### src/rtl/mdu_pkg.sv
// Shared types and helpers for the iterative multiply/divide unit.
// Latency: n/a (declarations only).
// Backpressure: n/a.
package mdu_pkg;

  localparam int MDU_ITER = 32;

  typedef enum logic [1:0] {
    MULT  = 2'b00,
    MULTU = 2'b01,
    DIV   = 2'b10,
    DIVU  = 2'b11
  } mdu_op_e;

  typedef enum logic [1:0] {
    IDLE = 2'd0,
    RUN  = 2'd1,
    FIX  = 2'd2
  } mdu_state_e;

  // Two's-complement negation, kept local so the iteration adder stays dedicated.
  function automatic logic [31:0] neg32(input logic [31:0] x);
    return ~x + 32'd1;
  endfunction

  function automatic logic [63:0] neg64(input logic [63:0] x);
    return ~x + 64'd1;
  endfunction

endpackage

### src/rtl/add_sub_32b.sv
// 32-bit adder/subtractor: o_sum = a + b (c_in=0) or a - b (c_in=1).
// Latency: combinational.
// Backpressure: none.
module add_sub_32b (
  input  logic [31:0] i_a,
  input  logic [31:0] i_b,
  input  logic        i_c_in,
  output logic [31:0] o_sum
);

  logic [31:0] w_b_eff;

  assign w_b_eff = i_b ^ {32{i_c_in}};
  assign o_sum   = i_a + w_b_eff + {31'd0, i_c_in};

endmodule

### src/rtl/mdu_32b.sv
// Iterative MULT/MULTU/DIV/DIVU unit owning HI/LO, one radix-2 step per cycle.
// Latency: fixed 33 cycles from accepted start to done/HI/LO update.
// Backpressure: busy high while running; start and MTHI/MTLO ignored while busy.
module mdu_32b
  import mdu_pkg::*;
#(
  parameter int ITER = MDU_ITER
) (
  input  logic        i_clk,
  input  logic        i_rst,
  input  logic        i_start,
  input  logic [1:0]  i_op,
  input  logic [31:0] i_src_a,
  input  logic [31:0] i_src_b,
  input  logic        i_hi_we,
  input  logic        i_lo_we,
  input  logic [31:0] i_wr_data,
  output logic        o_busy,
  output logic        o_done,
  output logic [31:0] o_hi,
  output logic [31:0] o_lo
);

  mdu_state_e  r_state;
  mdu_op_e     r_op;
  logic [4:0]  r_cnt;
  logic [31:0] r_acc_hi;   // product upper half / partial remainder
  logic [31:0] r_acc_lo;   // product lower half / quotient
  logic [31:0] r_opa;      // |multiplicand| or |divisor|
  logic [31:0] r_opb;      // |multiplier| (shifts right) or |dividend| (shifts left)
  logic [31:0] r_raw_a;    // unconverted src_a, returned in HI on divide by zero
  logic        r_sign_a;
  logic        r_sign_b;
  logic        r_div0;
  logic        r_busy;
  logic        r_done;
  logic [31:0] r_hi;
  logic [31:0] r_lo;

  // Operand conditioning at start time
  logic        w_in_signed;
  logic [31:0] w_abs_a;
  logic [31:0] w_abs_b;

  assign w_in_signed = ~i_op[0];
  assign w_abs_a     = (w_in_signed && i_src_a[31]) ? neg32(i_src_a) : i_src_a;
  assign w_abs_b     = (w_in_signed && i_src_b[31]) ? neg32(i_src_b) : i_src_b;

  // Iteration datapath through the shared adder
  logic        w_is_div;
  logic [31:0] w_div_shift;
  logic [31:0] w_add_a;
  logic [31:0] w_b_eff;
  logic [31:0] w_sum;
  logic        w_carry;
  logic        w_rem_ok;

  assign w_is_div    = r_op[1];
  assign w_div_shift = {r_acc_hi[30:0], r_opb[31]};
  assign w_add_a     = w_is_div ? w_div_shift : r_acc_hi;
  assign w_b_eff     = r_opa ^ {32{w_is_div}};

  add_sub_32b u_add_sub (
    .i_a    (w_add_a),
    .i_b    (r_opa),
    .i_c_in (w_is_div),
    .o_sum  (w_sum)
  );

  // Carry out of bit 31; when subtracting it is the "no borrow" flag.
  assign w_carry  = (w_add_a[31] & w_b_eff[31]) | ((w_add_a[31] | w_b_eff[31]) & ~w_sum[31]);
  // Bit shifted out of the remainder counts as the 33rd bit of the partial remainder.
  assign w_rem_ok = r_acc_hi[31] | w_carry;

  logic [32:0] w_mul_hi;
  logic [31:0] w_acc_hi_nx;
  logic [31:0] w_acc_lo_nx;
  logic [31:0] w_opb_nx;

  // Next accumulator state for one multiply or divide step
  always_comb begin
    w_mul_hi    = r_opb[0] ? {w_carry, w_sum} : {1'b0, r_acc_hi};
    w_acc_hi_nx = w_mul_hi[32:1];
    w_acc_lo_nx = {w_mul_hi[0], r_acc_lo[31:1]};
    w_opb_nx    = {1'b0, r_opb[31:1]};
    if (w_is_div) begin
      w_acc_hi_nx = w_rem_ok ? w_sum : w_div_shift;
      w_acc_lo_nx = {r_acc_lo[30:0], w_rem_ok};
      w_opb_nx    = {r_opb[30:0], 1'b0};
    end
  end

  // Sign fix-up and final HI/LO selection
  logic        w_signed;
  logic [63:0] w_prod;
  logic [31:0] w_res_hi;
  logic [31:0] w_res_lo;

  assign w_signed = ~r_op[0];

  always_comb begin
    w_prod = {r_acc_hi, r_acc_lo};
    if (w_signed && (r_sign_a ^ r_sign_b)) begin
      w_prod = neg64(w_prod);
    end
    w_res_hi = w_prod[63:32];
    w_res_lo = w_prod[31:0];
    if (w_is_div) begin
      if (r_div0) begin
        w_res_hi = r_raw_a;
        w_res_lo = 32'hFFFF_FFFF;
      end else begin
        w_res_hi = (w_signed && r_sign_a) ? neg32(r_acc_hi) : r_acc_hi;
        w_res_lo = (w_signed && (r_sign_a ^ r_sign_b)) ? neg32(r_acc_lo) : r_acc_lo;
      end
    end
  end

  // Control FSM with registered busy/done and architectural HI/LO
  always_ff @(posedge i_clk or posedge i_rst) begin
    if (i_rst) begin
      r_state  <= IDLE;
      r_op     <= MULT;
      r_cnt    <= '0;
      r_acc_hi <= '0;
      r_acc_lo <= '0;
      r_opa    <= '0;
      r_opb    <= '0;
      r_raw_a  <= '0;
      r_sign_a <= 1'b0;
      r_sign_b <= 1'b0;
      r_div0   <= 1'b0;
      r_busy   <= 1'b0;
      r_done   <= 1'b0;
      r_hi     <= '0;
      r_lo     <= '0;
    end else begin
      case (r_state)
        IDLE: begin
          r_done <= 1'b0;
          if (i_start) begin
            r_op     <= mdu_op_e'(i_op);
            r_opa    <= i_op[1] ? w_abs_b : w_abs_a;
            r_opb    <= i_op[1] ? w_abs_a : w_abs_b;
            r_raw_a  <= i_src_a;
            r_sign_a <= i_src_a[31];
            r_sign_b <= i_src_b[31];
            r_div0   <= i_op[1] && (i_src_b == 32'd0);
            r_cnt    <= '0;
            r_acc_hi <= '0;
            r_acc_lo <= '0;
            r_busy   <= 1'b1;
            r_state  <= RUN;
          end else begin
            if (i_hi_we) r_hi <= i_wr_data;
            if (i_lo_we) r_lo <= i_wr_data;
          end
        end
        RUN: begin
          r_acc_hi <= w_acc_hi_nx;
          r_acc_lo <= w_acc_lo_nx;
          r_opb    <= w_opb_nx;
          r_cnt    <= r_cnt + 5'd1;
          if (r_cnt == 5'(ITER - 1)) r_state <= FIX;
        end
        FIX: begin
          r_hi    <= w_res_hi;
          r_lo    <= w_res_lo;
          r_done  <= 1'b1;
          r_busy  <= 1'b0;
          r_state <= IDLE;
        end
        default: r_state <= IDLE;
      endcase
    end
  end

  assign o_busy = r_busy;
  assign o_done = r_done;
  assign o_hi   = r_hi;
  assign o_lo   = r_lo;

endmodule

### config.mk
export PLATFORM = ihp-sg13g2
export DESIGN_NAME = mdu_32b
export DESIGN_NICKNAME = d
export VERILOG_FILES = /design/src/rtl/mdu_pkg.sv /design/src/rtl/add_sub_32b.sv /design/src/rtl/mdu_32b.sv
export SDC_FILE = /design/constraint.sdc
export NUM_CORES = 1
export LEC_CHECK = 0
export BUFFER_PORTS_ARGS = -buffer_cell sg13g2_buf_4
export CORE_AREA = 18 18 271 274
export CTS_BUF_LIST = sg13g2_buf_16
export CTS_CLUSTER_DIAMETER = 120
export CTS_CLUSTER_SIZE = 6
export DETAILED_ROUTE_END_ITERATION = 16
export DIE_AREA = 0 0 289 292
export PLACE_DENSITY = 0.85
export SLEW_MARGIN = 10
export SYNTH_ARGS = -nofsm -noshare
export SYNTH_HDL_FRONTEND = slang
export SYNTH_SLANG_ARGS = --single-unit
### constraint.sdc
create_clock -name i_clk -period 4.2 [get_ports i_clk]
set_input_delay 0.21 -clock i_clk [delete_from_list [all_inputs] [get_ports i_clk]]
set_output_delay 0.21 -clock i_clk [all_outputs]
set_load 0.005 [all_outputs]
==> flow_summary.ini <==
[die]
die_h_um = 292
dieWidth_um = 289
initial_core_util_pct = 55.5
core_um2 = 63900
io_pins = 169
nWellTaps = 0
die_area_um2 = 84400
rows = 67

[sta]
finalMaxSlewViolations = 0
fin_crit_sh_pct = 78.7
drv_fanout = 0
setup_viol = 0
rsz0062_at_grt = no
skew_ns = 0.0128
final_hold_viol_count = 0
max_freq_ghz = 0.303
setup_ws_ns = 0.895
tightest_slew_ns = 0.457
finalSetupTns_ns = 0
fin_crit_ns = 3.31
slew_headroom_pct = 81.8

[clocking]
cts_setup_buffers = 0
cts_buffers = 49
clk_pin_slew_ns = 0.03
clockBufferDepth = 3
cts_tree = done
cts_root_buf = buf_16
insertion_delay_ns = 0.27
cts-resized-gates = 0
htree_levels = 3
cts.sinks = 237
hold_buffers = 0

[yosys]
syn_avg_cell_area_um2 = 13.4
synth-seq-area-share_pct = 32.7
netlist_instances = 2640
yosys_warnings = 1
synth-seq-cells = 237
syn-num-nets = 2743
syn_area_um2 = 35500
yosysUniqueCellTypes = 38

[power_and_ir_drop]
power_density_nw_per_um2 = 403
ir_drop_v = 0.0161
power_mw = 15.8
power.leakage_nw = 1820

[place]
place_inst = 2749
pre_cts_ws_ns = 1.04
port_buffers = 168
routabilityCongestion = 0.603
dp_hpwl_um = 73400

[global_routing]
grt_start_max_net_pins = 9
grt.overflow.total = 0
grt_first_pass_wirelength_um = 139000
grt_pass1_vias = 19210
antenna_found_initial = 0
grt.total_usage_pct = 13.9

[routing]
dr_wl_metal4_um = 9760
avgRoutedWirePerCell_um = 32.7
top_layer_used = Metal5
num_vias = 20506
drt_wl_total_um = 91600
via_per_inst = 7.32
metal3WireLength_um = 40600
drtPass1Iterations = 5
wl_metal2_um = 40600
post-route-drc-count = 0
ant_nets = 0
drtIter0Drc = 2260

[layout]
multiInputGateArea_um2 = 20000
stdcell_count = 2800
antenna_cells = 0
drive_gt1_share_pct = 8.75
synthToLayoutAreaGrowth_pct = 10.3
nFillCells = 3254
fin_nets = 2903
regArea_um2 = 11600

[critical_path]
cp-end-kind = register
timing.critical_path.mode_cell = buf_1
cp-start-kind = register
critPathMaxFanout = 8
cp_data_arrival_time_ns = 3.43
path_cells = buf_1 -> buf_1 -> buf_1 -> buf_1 -> buf_1 -> nand3_1 -> a22oi_1 -> nand2b_1 -> a21oi_2 -> a21o_1 -> o21ai_1 -> a21o_1 -> a21o_1 -> nor2_2 -> buf_1 -> mux2_1 -> o21ai_1
crit_required_ns = 4.33
cpPeakStageDelay_ns = 0.25
crit_path_top_delay_cell = buf_1
timing_worst_setup_path_type = register to register

[flow_run]
drv_cap = 0

[outcome]
outcome = complete, no violations

[worst_hold_path]
min_path_type = input port to register
-- critical path: cells and delay by family (launching register included) --
family,cells,cell delay (ns)
compound gates,7,1.21
buf+inv,6,1.12
simple gates,3,0.44
mux,1,0.21
flops,1,0.19
-- power breakdown --
part	switching, mW	internal (mW)	total (mW)
logic	4.61	3.24	7.85
clock network	0.788	1.70	2.49
registers	0.842	4.59	5.43
-- layout make-up --
class | count | area share, %
Inverter | 137 | 1.91
Clock inverter | 2 | 0.0325
Timing Repair Buffer | 458 | 11.6
Clock buffer | 49 | 5.68
Sequential cell | 237 | 29.7
Multi-Input combinational cell | 1917 | 51.1
-- synthesized netlist by cell type (all sizes together) --
library cell	instances	area, um2
buf	349	3140
o21ai	301	2730
a21oi	237	2170
dfrbpq	237	11600
nand2	231	1680
nor2	223	1640
xnor2	152	2210
inv	137	748
mux2	121	2200
a22oi	114	1240
a221oi	76	1100
nor3	70	650
nand2b	58	537
a21o	53	673
xor2	53	769
nand3	49	445
nor2b	43	394
and2	32	290
nor4	22	316
or2	22	200
nand4	16	174
and3	15	191
or3	10	127
nand3b	8	102
and4	6	87.1
or4	5	72.6
-- cells by family after synthesis --
family / Yosys count / synth area share, %
and+or+nand+nor: 810 / 19.5
AOI/OAI and AO/OA: 781 / 22.3
buffers and inverters: 486 / 11.0
DFF: 237 / 32.7
xor gates and xnor gates: 205 / 8.39
muxes: 121 / 6.19
-- per-layer routing --
layer | up-vias | track usage [%]
Metal3 | 1403 | 21.9
Metal4 | 88 | 1.49
Metal1 | 9500 | -
Metal2 | 9515 | 33.5
Metal5 | - | 0.0604
-- metrics by stage --
step	utilization, %	hold WS [ns]	instance area [um2]
finish	61.2	0.156	39100
global placement	57.7	0.273	36900
global route	61.2	0.0876	39100
detailed placement	57.7	0.283	36900
CTS	61.2	0.0803	39100
floorplan	-	0.263	35500
-- cells in the final DEF, fill, tap and decap left out, types with 121 or more instances in the layout --
| master | instances |
|---|---|
| o21ai_1 | 301 |
| buf_1 | 288 |
| dfrbpq_1 | 237 |
| a21oi_1 | 233 |
| nand2_1 | 230 |
| nor2_1 | 217 |
| buf_4 | 168 |
| xnor2_1 | 152 |
| inv_1 | 136 |
| mux2_1 | 121 |
-- path summary, 6_finish.rpt --
kind,startpoint,slack [ns],cells past startpoint,endpoint
worst max-delay path,r_op[1],0.89,17,r_acc_hi[14]
worst min-delay path,i_src_a[21],0.16,2,r_raw_a[21]
worst max register to register,r_op[1],0.89,17,r_acc_hi[14]
worst min register to register,r_opa[24],0.29,2,r_opa[24]
max in group asynchronous,i_rst,2.68,7,o_lo[6]
min in group asynchronous,i_rst,0.22,2,o_done
-- registers in the layout, indices dropped and copies added, names as in the netlist --
register	cells
r_state	2
r_acc_hi	32
r_sign_b	1
o_lo	32
o_hi	32
o_busy	1
r_cnt	5
r_opa	32
r_raw_a	32
r_acc_lo	32
r_div0	1
r_opb	32
o_done	1
r_op	2
Power figures use the tool's default switching activity.
